The PDK used here is IHP SG13G2 with a modified .lib file: the timing, capacitance and power values were changed, while the .lef, .gds and wire RC files are unchanged. All results below are for the modified .lib, and differ from what the original PDK gives.

===== src/rtl/gayle_host_xfer.sv =====
`timescale 1ns/1ps
// Host-side Gayle IDE sector-buffer transfer engine (byte <-> word, sector gating).
// Optional running word checksum enabled by defining GAYLE_HOST_CSUM_EN.
module gayle_host_xfer #(
    parameter int SECT_W  = 8,
    parameter int GAP_CYC = 2
) (
    input  logic              clk,
    input  logic              reset,
    input  logic              clk7_en,
    input  logic              cmd_start,
    input  logic              cmd_dir,
    input  logic [SECT_W-1:0] cmd_sectors,
    input  logic              cmd_abort,
    output logic              host_rdy,
    input  logic              host_rd,
    input  logic              host_wr,
    input  logic [7:0]        host_din,
    output logic [7:0]        host_dout,
    input  logic [15:0]       fifo_data_out,
    output logic              fifo_rd,
    output logic [15:0]       fifo_data_in,
    output logic              fifo_wr,
    input  logic              fifo_full,
    input  logic              fifo_empty,
    input  logic              fifo_last_out,
    input  logic              fifo_last_in,
    output logic              busy,
    output logic              done,
    output logic              err,
    output logic [15:0]       csum
);

    typedef enum logic [3:0] {
        S_IDLE, S_TX_WAIT, S_TX_HI, S_TX_LO, S_TX_GAP,
        S_RX_WAIT, S_RX_HI, S_RX_LO, S_DONE
    } state_t;

    localparam int GW = (GAP_CYC > 1) ? $clog2(GAP_CYC) : 1;
    localparam logic [GW-1:0] GAP_LAST = GW'(GAP_CYC - 1);

    state_t            state, state_nx;
    logic              dir, dir_nx;
    logic [SECT_W-1:0] sect_cnt, sect_nx;
    logic [7:0]        word_cnt, word_cnt_nx;
    logic [15:0]       word, word_nx;
    logic [7:0]        hi, hi_nx;
    logic [GW-1:0]     gap, gap_nx;
    logic              host_rdy_nx, fifo_rd_nx, fifo_wr_nx;
    logic              busy_nx, done_nx, err_nx;
    logic [7:0]        host_dout_nx;
    logic [15:0]       fifo_data_in_nx;
    logic              rd_ok, wr_ok, proto_err;
    logic              last_word, final_sect;

    // A strobe is only legal when the engine offers a byte in the matching direction.
    assign rd_ok      = host_rd && !host_wr && host_rdy && !dir;
    assign wr_ok      = host_wr && !host_rd && host_rdy && dir;
    assign proto_err  = (host_rd && !rd_ok) || (host_wr && !wr_ok);
    assign last_word  = (word_cnt == 8'hFF);
    assign final_sect = (sect_cnt == SECT_W'(1));

    always_ff @(posedge clk) begin
        if (reset) begin
            state        <= S_IDLE;
            dir          <= 1'b0;
            sect_cnt     <= '0;
            word_cnt     <= '0;
            word         <= '0;
            hi           <= '0;
            gap          <= '0;
            host_rdy     <= 1'b0;
            host_dout    <= '0;
            fifo_rd      <= 1'b0;
            fifo_wr      <= 1'b0;
            fifo_data_in <= '0;
            busy         <= 1'b0;
            done         <= 1'b0;
            err          <= 1'b0;
        end else if (clk7_en) begin
            state        <= state_nx;
            dir          <= dir_nx;
            sect_cnt     <= sect_nx;
            word_cnt     <= word_cnt_nx;
            word         <= word_nx;
            hi           <= hi_nx;
            gap          <= gap_nx;
            host_rdy     <= host_rdy_nx;
            host_dout    <= host_dout_nx;
            fifo_rd      <= fifo_rd_nx;
            fifo_wr      <= fifo_wr_nx;
            fifo_data_in <= fifo_data_in_nx;
            busy         <= busy_nx;
            done         <= done_nx;
            err          <= err_nx;
        end
    end

    always_comb begin
        state_nx        = state;
        dir_nx          = dir;
        sect_nx         = sect_cnt;
        word_cnt_nx     = word_cnt;
        word_nx         = word;
        hi_nx           = hi;
        gap_nx          = gap;
        host_rdy_nx     = host_rdy;
        host_dout_nx    = host_dout;
        fifo_data_in_nx = fifo_data_in;
        busy_nx         = busy;
        err_nx          = err;
        fifo_rd_nx      = 1'b0;
        fifo_wr_nx      = 1'b0;
        done_nx         = 1'b0;

        unique case (state)
            S_IDLE: begin
                if (cmd_start) begin
                    if (cmd_sectors == '0) begin
                        done_nx = 1'b1;
                    end else begin
                        dir_nx      = cmd_dir;
                        sect_nx     = cmd_sectors;
                        err_nx      = 1'b0;
                        word_cnt_nx = '0;
                        busy_nx     = 1'b1;
                        state_nx    = cmd_dir ? S_RX_WAIT : S_TX_WAIT;
                    end
                end
            end
            S_TX_WAIT: begin
                // A new sector may only start once a whole sector is buffered.
                if (!fifo_empty && (word_cnt != 8'd0 || fifo_full)) begin
                    word_nx      = fifo_data_out;
                    host_dout_nx = fifo_data_out[15:8];
                    host_rdy_nx  = 1'b1;
                    state_nx     = S_TX_HI;
                end
            end
            S_TX_HI: begin
                if (rd_ok) begin
                    host_dout_nx = word[7:0];
                    state_nx     = S_TX_LO;
                end
            end
            S_TX_LO: begin
                if (rd_ok) begin
                    host_rdy_nx = 1'b0;
                    fifo_rd_nx  = 1'b1;
                    word_cnt_nx = word_cnt + 8'd1;
                    gap_nx      = '0;
                    if (fifo_last_out != last_word) err_nx = 1'b1;
                    state_nx = S_TX_GAP;
                    if (last_word) begin
                        sect_nx = sect_cnt - SECT_W'(1);
                        if (final_sect) state_nx = S_DONE;
                    end
                end
            end
            S_TX_GAP: begin
                if (gap == GAP_LAST) state_nx = S_TX_WAIT;
                else gap_nx = gap + GW'(1);
            end
            S_RX_WAIT: begin
                if (word_cnt != 8'd0 || !fifo_full) begin
                    host_rdy_nx = 1'b1;
                    state_nx    = S_RX_HI;
                end
            end
            S_RX_HI: begin
                if (wr_ok) begin
                    hi_nx    = host_din;
                    state_nx = S_RX_LO;
                end
            end
            S_RX_LO: begin
                if (wr_ok) begin
                    fifo_data_in_nx = {hi, host_din};
                    fifo_wr_nx      = 1'b1;
                    word_cnt_nx     = word_cnt + 8'd1;
                    if (fifo_last_in != last_word) err_nx = 1'b1;
                    state_nx = S_RX_HI;
                    if (last_word) begin
                        host_rdy_nx = 1'b0;
                        sect_nx     = sect_cnt - SECT_W'(1);
                        state_nx    = final_sect ? S_DONE : S_RX_WAIT;
                    end
                end
            end
            S_DONE: begin
                done_nx     = 1'b1;
                busy_nx     = 1'b0;
                host_rdy_nx = 1'b0;
                state_nx    = S_IDLE;
            end
            default: state_nx = S_IDLE;
        endcase

        if (proto_err) err_nx = 1'b1;

        if (cmd_abort) begin
            state_nx        = S_IDLE;
            busy_nx         = 1'b0;
            host_rdy_nx     = 1'b0;
            fifo_rd_nx      = 1'b0;
            fifo_wr_nx      = 1'b0;
            done_nx         = 1'b0;
            host_dout_nx    = '0;
            fifo_data_in_nx = '0;
            word_cnt_nx     = '0;
            sect_nx         = '0;
            err_nx          = err;
        end
    end

`ifdef GAYLE_HOST_CSUM_EN
    logic [15:0] csum_q;

    always_ff @(posedge clk) begin
        if (reset) begin
            csum_q <= '0;
        end else if (clk7_en) begin
            if (state == S_IDLE && cmd_start && !cmd_abort) csum_q <= '0;
            else if (fifo_rd_nx) csum_q <= csum_q + word;
            else if (fifo_wr_nx) csum_q <= csum_q + fifo_data_in_nx;
        end
    end

    assign csum = csum_q;
`else
    assign csum = 16'h0000;
`endif

endmodule


===== config.mk =====
export PLATFORM = ihp-sg13g2
export DESIGN_NAME = gayle_host_xfer
export DESIGN_NICKNAME = d
export VERILOG_FILES = /design/src/rtl/gayle_host_xfer.sv
export SDC_FILE = /design/constraint.sdc
export NUM_CORES = 1
export LEC_CHECK = 0
export ABC_CLOCK_PERIOD_IN_PS = 5000
export BUFFER_PORTS_ARGS = -buffer_cell sg13g2_buf_2
export CAP_MARGIN = 25
export CORE_UTILIZATION = 32
export CTS_BUF_LIST = sg13g2_buf_16
export DETAILED_ROUTE_END_ITERATION = 10
export GPL_ROUTABILITY_DRIVEN = 0
export LIB_FILES = /design/modified/sg13g2_stdcell_typ_1p20V_25C.lib
export PLACE_DENSITY = 0.54
export SLEW_MARGIN = 40
export SYNTH_ARGS = -nofsm -noshare
export SYNTH_HDL_FRONTEND = slang
export SYNTH_SLANG_ARGS = --single-unit

===== constraint.sdc =====
create_clock -name clk -period 5 [get_ports clk]
set_clock_uncertainty 0.15 [all_clocks]
set_input_delay 1 -clock clk [delete_from_list [all_inputs] [get_ports clk]]
set_output_delay 1 -clock clk [all_outputs]
set_load 0.05 [all_outputs]

===== ihp-sg13g2_excerpts/config.mk =====
# Excerpt of ihp-sg13g2/config.mk
# A value set with ?= is a default, which the design's own settings replace.
export DONT_USE_CELLS += \
sg13g2_lgcp_1 \
sg13g2_sighold \
sg13g2_slgcp_1 \
sg13g2_dfrbp_2
export CORE_MARGIN ?= 17.5
export PLACE_DENSITY ?= 0.65
export MIN_ROUTING_LAYER    ?= Metal2
export MAX_ROUTING_LAYER    ?= Metal5

===== ihp-sg13g2_excerpts/tech.lef =====
# Excerpt of ihp-sg13g2/lef/sg13g2_tech.lef
LAYER Metal2
  TYPE ROUTING ;
  DIRECTION VERTICAL ;
  PITCH 0.48 ;
  WIDTH 0.20 ;
END Metal2
LAYER Metal3
  TYPE ROUTING ;
  DIRECTION HORIZONTAL ;
  PITCH 0.42 ;
  WIDTH 0.20 ;
END Metal3
LAYER Metal4
  TYPE ROUTING ;
  DIRECTION VERTICAL ;
  PITCH 0.48 ;
  WIDTH 0.20 ;
END Metal4
LAYER Metal5
  TYPE ROUTING ;
  DIRECTION HORIZONTAL ;
  PITCH 0.42 ;
  WIDTH 0.20 ;
END Metal5
# Excerpt of ihp-sg13g2/lef/sg13g2_stdcell.lef
SITE CoreSite
  CLASS CORE ;
  SIZE 0.48 BY 3.78 ;
END CoreSite

===== ihp-sg13g2_excerpts/setRC.tcl =====
# Excerpt of ihp-sg13g2/setRC.tcl
# Resistance in kohm and capacitance in pF, per um of wire. Final timing uses extracted values instead.
set_layer_rc -layer Metal2 -resistance 2.53519E-03 -capacitance 1.69121E-04
set_layer_rc -layer Metal3 -resistance 1.54329E-03 -capacitance 1.82832E-04
set_layer_rc -layer Metal4 -resistance 6.31424E-04 -capacitance 1.66454E-04
set_layer_rc -layer Metal5 -resistance 6.84051E-04 -capacitance 8.57431E-05
set_wire_rc -signal -resistance 2.07259E-03 -capacitance 1.73072E-04
set_wire_rc -clock -resistance 2.48603E-03 -capacitance 1.44812E-04

===== ihp-sg13g2_excerpts/modified/cells.lib =====
/* modified .lib (not the original values) */
/* An excerpt, not the whole library; the values are the modified ones that the flow read. Cells:
   for some kinds of gate, the type with the most total area after synthesis. Some cells of the
   worst setup path after layout are included. Delay tables are given for some arcs of that path,
   cut to the rows and columns near its slews and loads. Of an arc's conditions, only those that set
   its delay on the path are kept. The other tables are samples, cut to their first index points.
   Everything else is left out. */
/* /design/modified/sg13g2_stdcell_typ_1p20V_25C.lib (modified) */
library (sg13g2_stdcell_typ_1p20V_25C) {
  delay_model : table_lookup;
  capacitive_load_unit (1,pf);
  leakage_power_unit : "1pW";
  time_unit : "1ns";
  voltage_unit : "1V";
  nom_voltage : 1.2;
  power_lut_template (POWER_7x7ds1) {
    variable_1 : input_transition_time;
    variable_2 : total_output_net_capacitance;
  }
  lu_table_template (TIMING_DELAY_7x7ds1) {
    variable_1 : input_net_transition;
    variable_2 : total_output_net_capacitance;
  }
  power_lut_template (passive_POWER_7x1ds1) {
    variable_1 : input_transition_time;
  }
  cell (sg13g2_a21oi_1) {
    area : 9.072;
    cell_leakage_power : 128.214;
    pin (Y) {
      direction : "output";
      function : "!((A1*A2)+B1)";
      timing () {
        related_pin : "A2";
        timing_sense : negative_unate;
        timing_type : combinational;
        cell_rise (TIMING_DELAY_7x7ds1) {
          index_1 ("0.0186, 0.0966");
          index_2 ("0.0234, 0.039");
          values ( \
            "0.188316, 0.279566", \
            "0.221833, 0.313226" \
          );
        }
      }
      internal_power () {
        related_pin : "B1";
        rise_power (POWER_7x7ds1) {
          index_1 ("0.0186, 0.0966, 0.174");
          index_2 ("0.001, 0.0234");
          values ( \
            "0.00321898, 0.00386123", \
            "0.00313366, 0.00350401", \
            "0.0033547, 0.00339413" \
          );
        }
      }
    }
    pin (A1) {
      direction : "input";
      capacitance : 0.00295364;
    }
    pin (A2) {
      direction : "input";
      capacitance : 0.0029885;
    }
    pin (B1) {
      direction : "input";
      capacitance : 0.00282072;
    }
  }
  cell (sg13g2_and2_1) {
    area : 9.072;
    cell_leakage_power : 100.455;
    pin (X) {
      direction : "output";
      function : "(A*B)";
      timing () {
        related_pin : "A";
        timing_sense : positive_unate;
        timing_type : combinational;
        cell_fall (TIMING_DELAY_7x7ds1) {
          index_1 ("0.174, 0.3294");
          index_2 ("0.001, 0.0234");
          values ( \
            "0.109744, 0.168069", \
            "0.138763, 0.200711" \
          );
        }
      }
    }
    pin (A) {
      direction : "input";
      capacitance : 0.00284767;
    }
    pin (B) {
      direction : "input";
      capacitance : 0.00284045;
    }
  }
  cell (sg13g2_buf_1) {
    area : 7.2576;
    pin (X) {
      direction : "output";
      function : "A";
      timing () {
        related_pin : "A";
        timing_sense : positive_unate;
        timing_type : combinational;
        cell_rise (TIMING_DELAY_7x7ds1) {
          index_1 ("0.0966, 0.174");
          index_2 ("0.0234, 0.039, 0.0648");
          values ( \
            "0.220857, 0.285455, 0.391741", \
            "0.252753, 0.317228, 0.423693" \
          );
        }
      }
    }
    pin (A) {
      direction : "input";
      capacitance : 0.00185598;
    }
  }
  cell (sg13g2_buf_8) {
    area : 23.5872;
    cell_leakage_power : 838.155;
    pin (X) {
      direction : "output";
      function : "A";
      internal_power () {
        related_pin : "A";
        rise_power (POWER_7x7ds1) {
          index_1 ("0.0186, 0.0966, 0.174");
          index_2 ("0.001, 0.1872");
          values ( \
            "0.0461325, 0.0514086", \
            "0.0452238, 0.0488746", \
            "0.0457916, 0.0481105" \
          );
        }
      }
    }
    pin (A) {
      direction : "input";
      capacitance : 0.00702394;
    }
  }
  cell (sg13g2_dfrbpq_1) {
    area : 48.9888;
    cell_leakage_power : 387.992;
    pin (Q) {
      direction : "output";
      function : "IQ";
      timing () {
        related_pin : "CLK";
        timing_sense : non_unate;
        timing_type : rising_edge;
        cell_rise (TIMING_DELAY_7x7ds1) {
          index_1 ("0.0186, 0.0966");
          index_2 ("0.001, 0.0234");
          values ( \
            "0.184448, 0.261436", \
            "0.228782, 0.306448" \
          );
        }
      }
    }
    pin (CLK) {
      direction : "input";
      capacitance : 0.00240962;
      internal_power () {
        rise_power (passive_POWER_7x1ds1) {
          index_1 ("0.0186, 0.0966");
          values ( \
            "0.0167911, 0.016204" \
          );
        }
      }
    }
    pin (D) {
      direction : "input";
      capacitance : 0.00123507;
    }
    pin (RESET_B) {
      direction : "input";
      capacitance : 0.00442539;
    }
    ff (IQ,IQN) {
      clear : "RESET_B'";
      clocked_on : "CLK";
      next_state : "D";
    }
  }
  cell (sg13g2_inv_1) {
    area : 5.4432;
    cell_leakage_power : 45.9923;
    pin (Y) {
      direction : "output";
      function : "!(A)";
      timing () {
        related_pin : "A";
        timing_sense : negative_unate;
        timing_type : combinational;
        cell_fall (TIMING_DELAY_7x7ds1) {
          index_1 ("0.0186, 0.0966, 0.174");
          index_2 ("0.001, 0.0234, 0.039");
          values ( \
            "0.0176966, 0.0642119, 0.0948811", \
            "0.0353189, 0.104886, 0.138379", \
            "0.0448621, 0.135187, 0.174593" \
          );
        }
      }
    }
    pin (A) {
      direction : "input";
      capacitance : 0.00318287;
    }
  }
  cell (sg13g2_mux2_1) {
    area : 18.144;
    cell_leakage_power : 263.583;
    pin (X) {
      direction : "output";
      function : "(!S*A0)+(S*A1)";
      timing () {
        related_pin : "A0";
        timing_sense : positive_unate;
        timing_type : combinational;
        cell_rise (TIMING_DELAY_7x7ds1) {
          index_1 ("0.0186, 0.0966");
          index_2 ("0.001, 0.0234, 0.039");
          values ( \
            "0.111978, 0.212073, 0.27499", \
            "0.162314, 0.262881, 0.325934" \
          );
        }
      }
    }
    pin (A0) {
      direction : "input";
      capacitance : 0.00319763;
    }
    pin (A1) {
      direction : "input";
      capacitance : 0.0033173;
    }
    pin (S) {
      direction : "input";
      capacitance : 0.00580786;
    }
  }
  cell (sg13g2_nand2_1) {
    area : 7.2576;
    cell_leakage_power : 86.9328;
    pin (Y) {
      direction : "output";
      function : "!(A*B)";
    }
    pin (A) {
      direction : "input";
      capacitance : 0.0032611;
    }
    pin (B) {
      direction : "input";
      capacitance : 0.00336528;
    }
  }
  cell (sg13g2_nand4_1) {
    area : 10.8864;
    pin (Y) {
      direction : "output";
      function : "!(A*B*C*D)";
      timing () {
        related_pin : "A";
        timing_sense : negative_unate;
        timing_type : combinational;
        cell_fall (TIMING_DELAY_7x7ds1) {
          index_1 ("0.174, 0.3294, 0.6408");
          index_2 ("0.001, 0.0234");
          values ( \
            "0.139333, 0.414761", \
            "0.175449, 0.497069", \
            "0.228363, 0.627961" \
          );
        }
      }
    }
    pin (A) {
      direction : "input";
      capacitance : 0.00324426;
    }
    pin (B) {
      direction : "input";
      capacitance : 0.00340168;
    }
    pin (C) {
      direction : "input";
      capacitance : 0.00342285;
    }
    pin (D) {
      direction : "input";
      capacitance : 0.00338925;
    }
  }
  cell (sg13g2_nor3_1) {
    area : 9.072;
    cell_leakage_power : 89.3791;
    pin (Y) {
      direction : "output";
      function : "!(A+B+C)";
      timing () {
        related_pin : "A";
        timing_sense : negative_unate;
        timing_type : combinational;
        cell_rise (TIMING_DELAY_7x7ds1) {
          index_1 ("0.0186, 0.0966, 0.174");
          index_2 ("0.001, 0.0234");
          values ( \
            "0.0621809, 0.223238", \
            "0.0828954, 0.245417", \
            "0.0954755, 0.262993" \
          );
        }
      }
    }
    pin (A) {
      direction : "input";
      capacitance : 0.00331208;
    }
    pin (B) {
      direction : "input";
      capacitance : 0.00332449;
    }
    pin (C) {
      direction : "input";
      capacitance : 0.00318864;
    }
  }
  cell (sg13g2_o21ai_1) {
    area : 9.072;
    cell_leakage_power : 165.898;
    pin (Y) {
      direction : "output";
      function : "!((A1+A2)*B1)";
      timing () {
        related_pin : "B1";
        timing_sense : negative_unate;
        timing_type : combinational;
        when : "(!A1 * A2)";
        cell_rise (TIMING_DELAY_7x7ds1) {
          index_1 ("0.0966, 0.174, 0.3294");
          index_2 ("0.001, 0.0234");
          values ( \
            "0.0519917, 0.153146", \
            "0.0650128, 0.190788", \
            "0.0834674, 0.251239" \
          );
        }
      }
    }
    pin (A1) {
      direction : "input";
      capacitance : 0.00394471;
    }
    pin (A2) {
      direction : "input";
      capacitance : 0.0039085;
    }
    pin (B1) {
      direction : "input";
      capacitance : 0.00375527;
    }
  }
  cell (sg13g2_or2_1) {
    area : 9.072;
    cell_leakage_power : 90.767;
    pin (X) {
      direction : "output";
      function : "(A+B)";
      timing () {
        related_pin : "A";
        timing_sense : positive_unate;
        timing_type : combinational;
        cell_rise (TIMING_DELAY_7x7ds1) {
          index_1 ("0.0186, 0.0966");
          index_2 ("0.001, 0.0234");
          values ( \
            "0.043966, 0.095426", \
            "0.0729537, 0.124822" \
          );
        }
      }
    }
    pin (A) {
      direction : "input";
      capacitance : 0.00190094;
    }
    pin (B) {
      direction : "input";
      capacitance : 0.00176878;
    }
  }
  cell (sg13g2_tiehi) {
    area : 7.2576;
    cell_leakage_power : 38.9043;
    pin (L_HI) {
      direction : "output";
      function : "1";
    }
  }
  cell (sg13g2_xor2_1) {
    area : 14.5152;
    cell_leakage_power : 158.943;
    pin (X) {
      direction : "output";
      function : "(A^B)";
      timing () {
        related_pin : "A";
        timing_sense : non_unate;
        timing_type : combinational;
        cell_rise (TIMING_DELAY_7x7ds1) {
          index_1 ("0.0186, 0.0966, 0.174");
          index_2 ("0.001, 0.0234");
          values ( \
            "0.0687097, 0.22308", \
            "0.102187, 0.261807", \
            "0.122674, 0.294407" \
          );
        }
      }
    }
    pin (A) {
      direction : "input";
      capacitance : 0.00465367;
    }
    pin (B) {
      direction : "input";
      capacitance : 0.00415984;
    }
  }
}

(results with the modified .lib)
# The excerpt's cells in the synthesized netlist

Instances and area:

| cell type        | count | area (um^2) |
|---|---|---|
| dfrbpq_1         | 68    | 3331.2 |
| a21oi_1          | 56    | 508.0 |
| buf_8            | 19    | 448.2 |
| nand2_1          | 55    | 399.2 |
| o21ai_1          | 35    | 317.5 |
| buf_1            | 33    | 239.5 |
| nor3_1           | 23    | 208.7 |
| and2_1           | 12    | 108.9 |
| nand4_1          | 9     | 98.0 |
| inv_1            | 15    | 81.6 |
| xor2_1           | 3     | 43.5 |
| mux2_1           | 2     | 36.3 |
| or2_1            | 4     | 36.3 |
| tiehi            | 1     | 7.3 |
| other types (20) | 160   | 1643.7 |
| all cells        | 495   | 7507.9 |

# Worst setup path after layout, arc by arc

Loads are pin plus wire capacitance. Wire resistance can move a delay away from a plain table lookup.

Path kind: input to register
Input arrival: 1.0000 ns

Arcs:

| cell type | pins    | edges        | input wire delay (ns) | input slew (ns) | load (pF) | arc delay (ns) | output arrival (ns) |
|---|---|---|---|---|---|---|---|
| buf_2     | A to X  | rise to rise | 0.0001                | 0.0003          | 0.0398    | 0.1573         | 1.1575 |
| inv_1     | A to Y  | rise to fall | 0.0005                | 0.1324          | 0.0284    | 0.1303         | 1.2883 |
| buf_1     | A to X  | fall to fall | 0.0002                | 0.0979          | 0.0373    | 0.2564         | 1.5448 |
| and2_1    | A to X  | fall to fall | 0.0007                | 0.1789          | 0.0084    | 0.1299         | 1.6754 |
| a21oi_1   | A2 to Y | fall to rise | 0.0000                | 0.0392          | 0.0239    | 0.1998         | 1.8753 |
| and3_1    | A to X  | rise to rise | 0.0003                | 0.2269          | 0.0289    | 0.2475         | 2.1231 |
| buf_1     | A to X  | rise to rise | 0.0004                | 0.1285          | 0.0385    | 0.2963         | 2.4198 |
| nand4_1   | A to Y  | rise to fall | 0.0005                | 0.2404          | 0.0046    | 0.2017         | 2.6220 |
| o21ai_1   | B1 to Y | fall to rise | 0.0000                | 0.1657          | 0.0046    | 0.0832         | 2.7053 |

Arrival: 2.7053 ns
Data required time: 4.9996 ns
Setup slack: 2.2943 ns

(results with the modified .lib)
==> summary.md <==
The synthesized design spends more area on one cell type than any other, namely dfrbpq_1. The routed via count divided by cell count is 5.62. Global routing finished with a remaining overflow of 0. For this run, design rule violations remaining after detail routing come to 0. Share of final-layout standard cells stronger than drive strength 1: 0.146. The first-pass GRT wire length was 24.9 mm; the relative area change from synthesis to final layout was 20.6%. The logs give 0 for the total count of max-transition violations in the final report and 495 for the synthesized instance count.

The quantity of I/O buffers inserted on ports was 73; the post-cts gate resize count was 0. Post-CTS timing repair inserted 0 buffers for setup. The worst setup path is captured at a flip-flop. Counting the fill cells in the layout gives 1492. For this run, the leading register cell type out of synthesis is dfrbpq_1.

For the diode insertion count for antenna repair, the log shows 0. The die covers 0.0354 mm². The time the final worst path needs with I/O delays and setup works out to 2.71 ns.

Walking the worst path, the cells encountered are buf_2 -> inv_1 -> buf_1 -> and2_1 -> a21oi_1 -> and3_1 -> buf_1 -> nand4_1 -> o21ai_1. The post-route fraction of the period consumed by the critical path was 0.541; the post-place setup slack was 1.99 ns. The power density normalized to cell area is 231 mW/mm², and the sequential-to-total area share from yosys stat is 0.444.

The worst hold-check path type is reg -> reg. The via count of the first global-routing pass came out at 3878. The transition time at the pin with the least slew margin was 0.542 ns; the utilization of the core after routing was 0.392. The run gives 0.00209 W as the overall power consumption.

In the post-route analysis, the smallest setup slack over all paths is 2.29 ns. The total area inside the core boundary comes to 0.0231 mm². The run gives 1 as the number of warnings printed during yosys synthesis. The number of endpoints with negative hold slack in the final report was 0. After routing the design area is 0.00905 mm². In this run the worst path has a maximum fanout of 8. The logs give 0.0612 for the combined global-route utilization of all metal layers and 17 for the total clock buffers created by CTS. The worst-case IR drop observed on VDD is 3.13 mV. Ranked by total cell area, the synthesized netlist is headed by dfrbpq_1 44%, a21oi_1 6.8%, buf_8 6.0%, nand2_1 5.3%, o21ai_1 4.2%. For this block, the initial DRC count from the detailed router was 180.

Together, buffers and inverters on the worst path number 4. After legalization and detailed placement, the total HPWL measured 12.4 mm. The mapped netlist covers 0.00751 mm². Ranked by instance count, the synthesized netlist is headed by 68 x dfrbpq_1, 56 x a21oi_1, 55 x nand2_1, 35 x o21ai_1, 33 x buf_1.

The run finished, with violations left. Data required time of the critical path: 5.00 ns. At the later pin of the worst-skew pair, clock insertion delay measures 0.31 ns. The average wire per standard cell came out at 24.0 µm. The number of hold buffers added after CTS was 0. The iteration count of the initial detailed-routing pass came out at 4. Detailed routing inserted a total of 3663 vias. The final layout contains 686 nets. During I/O placement, the number of pins put on the boundary was 90. Among all stages on the critical path, the largest delay is contributed by buf_1. The run gives 0 as the tap cell count.

Root buffer cell: buf_16. The run gives 0.784 as the remaining max-slew budget at the tightest pin. The count of max-cap constraint violations came out at 0.

The checks that failed: fanout limit. Entering global routing, the biggest net connects 17 pins. The effective utilization at floorplan is 0.325, and the peak per-stage delay on the critical path is 0.30 ns.

The total negative setup slack is 0 ns. CTS built an H-tree with a depth of 4. Based on the critical path, the design can be clocked at up to 370 MHz. The number of max-fanout violations in the final report was 1; the vertical extent of the die was 188 µm. The run gives 0 as the number of routed nets with antenna violations.

In the post-synthesis netlist, the cell with the most instances is dfrbpq_1. The maximum buffer depth of the clock tree is 2, and the number of distinct standard cells referenced by the synthesized netlist is 34. At the worst endpoint, the arrival time is 2.71 ns.

The mean post-synth cell area came out at 15.2 µm². The top cell family by delay on the critical path is buffers and inverters. Measured along the x axis, the die boundary spans 188 µm. The worst setup path is launched from an input pin. The post-place instance area is 0.00822 mm², and the leakage power total is 652 nW. For this block, the routed nets add up to 15.7 mm of wire. Setup violations remaining at the end of the flow were counted as 0.

The run gives 40 as the number of standard-cell rows in the floorplan. The cell repeated most along the worst path is buf_1. TritonCTS built the clock tree. Initial antenna violation count: 0. For the number of sinks on the clock net, the log shows 68. Clock-pin slew was measured on the worst setup and hold paths at 0.04 ns.

Setup repair after global routing left no endpoint under its margin. The number of register bits inferred by synthesis was 68. The proportion of netlist area held by the largest area contributor works out to 0.444. The category of the most critical setup path was in -> reg.
## where the power goes
part | internal [W] | total (W) | switching (W)
Sequential | 0.00115 | 0.00115 | 0.00000790
Clock | 0.000619 | 0.000801 | 0.000181
Combinational | 0.0000510 | 0.000139 | 0.0000879
Total | 0.00182 | 0.00209 | 0.000277
## worst reg2reg max path, stage delays in order (launching register included)
cell      delay, ns
dfrbpq_1       0.31
buf_1          0.27
buf_1          0.28
and2_1         0.13
a22oi_1        0.19
o21ai_1        0.27
and3_1         0.26
buf_1          0.30
nand4_1        0.20
o21ai_1        0.08
## per-stage QoR
stage / hold WS [ns] / instances
floorplan: 0.172 / 577
global placement: 0.162 / 623
detailed placement: 0.167 / 623
CTS: 0.179 / 652
global route: 0.187 / 652
finish: 0.175 / 652
## flip-flops by register name (all words and copies together) (netlist names)
name	count
fifo_data_in	16
hi	8
host_dout	8
sect_cnt	8
word	8
word_cnt	8
state	4
busy	1
dir	1
done	1
err	1
fifo_rd	1
fifo_wr	1
gap	1
host_rdy	1
## cells in the final DEF, fill, tap and decap left out, types with 5 or more instances in the layout
cell type / n
a21o_1: 6
a21oi_1: 56
a221oi_1: 14
and2_1: 12
and3_1: 5
buf_1: 36
buf_16: 17
buf_2: 73
dfrbpq_1: 68
inv_1: 27
nand2_1: 55
nand2b_1: 25
nand3_1: 28
nand3b_1: 6
nand4_1: 9
nor2_1: 20
nor2b_1: 20
nor3_1: 23
nor4_1: 9
o21ai_1: 35
tiehi: 68
tielo: 16
## worst paths after layout
path / start / endpoint / slack (ns) / cells past startpoint
worst max-delay path: cmd_abort / sect_cnt[2] / 2.29 / 9
worst min-delay path: host_dout[2] / host_dout[2] / 0.17 / 2
worst max register to register: state[2] / sect_cnt[2] / 2.40 / 9
worst min register to register: host_dout[2] / host_dout[2] / 0.17 / 2
## area by class of cell
class,count,area (µm²),area share
clock buffers,17,771,0.0852
tie cells,84,610,0.0673
multi-input cells,347,3270,0.361
inverters,15,81.6,0.00902
flip-flops and latches,68,3330,0.368
repair buffers,109,924,0.102
clock inverters,12,65.3,0.00721
## per-layer routing
| metal | global-route usage | up-vias | part of all wire | routed length [µm] |
|---|---|---|---|---|
| Metal2 | 0.141 | 1660 | 0.49 | 7730 |
| Metal1 | - | 1969 | - | - |
| Metal3 | 0.107 | 34 | 0.50 | 7830 |
| Metal4 | 0 | 0 | 0.0069 | 108 |
| Metal5 | 0 | - | 0 | 0 |
## kinds of logic after synthesis
family | Yosys count | share of synthesized area
buffers and inverters | 78 | 0.119
DFF | 68 | 0.444
xor gates and xnor gates | 5 | 0.00967
other | 2 | 0.00193
AOI/OAI and AO/OA | 115 | 0.153
and+or+nand+nor | 225 | 0.268
muxes | 2 | 0.00483
No activity file was read; power rests on OpenSTA's default activity.
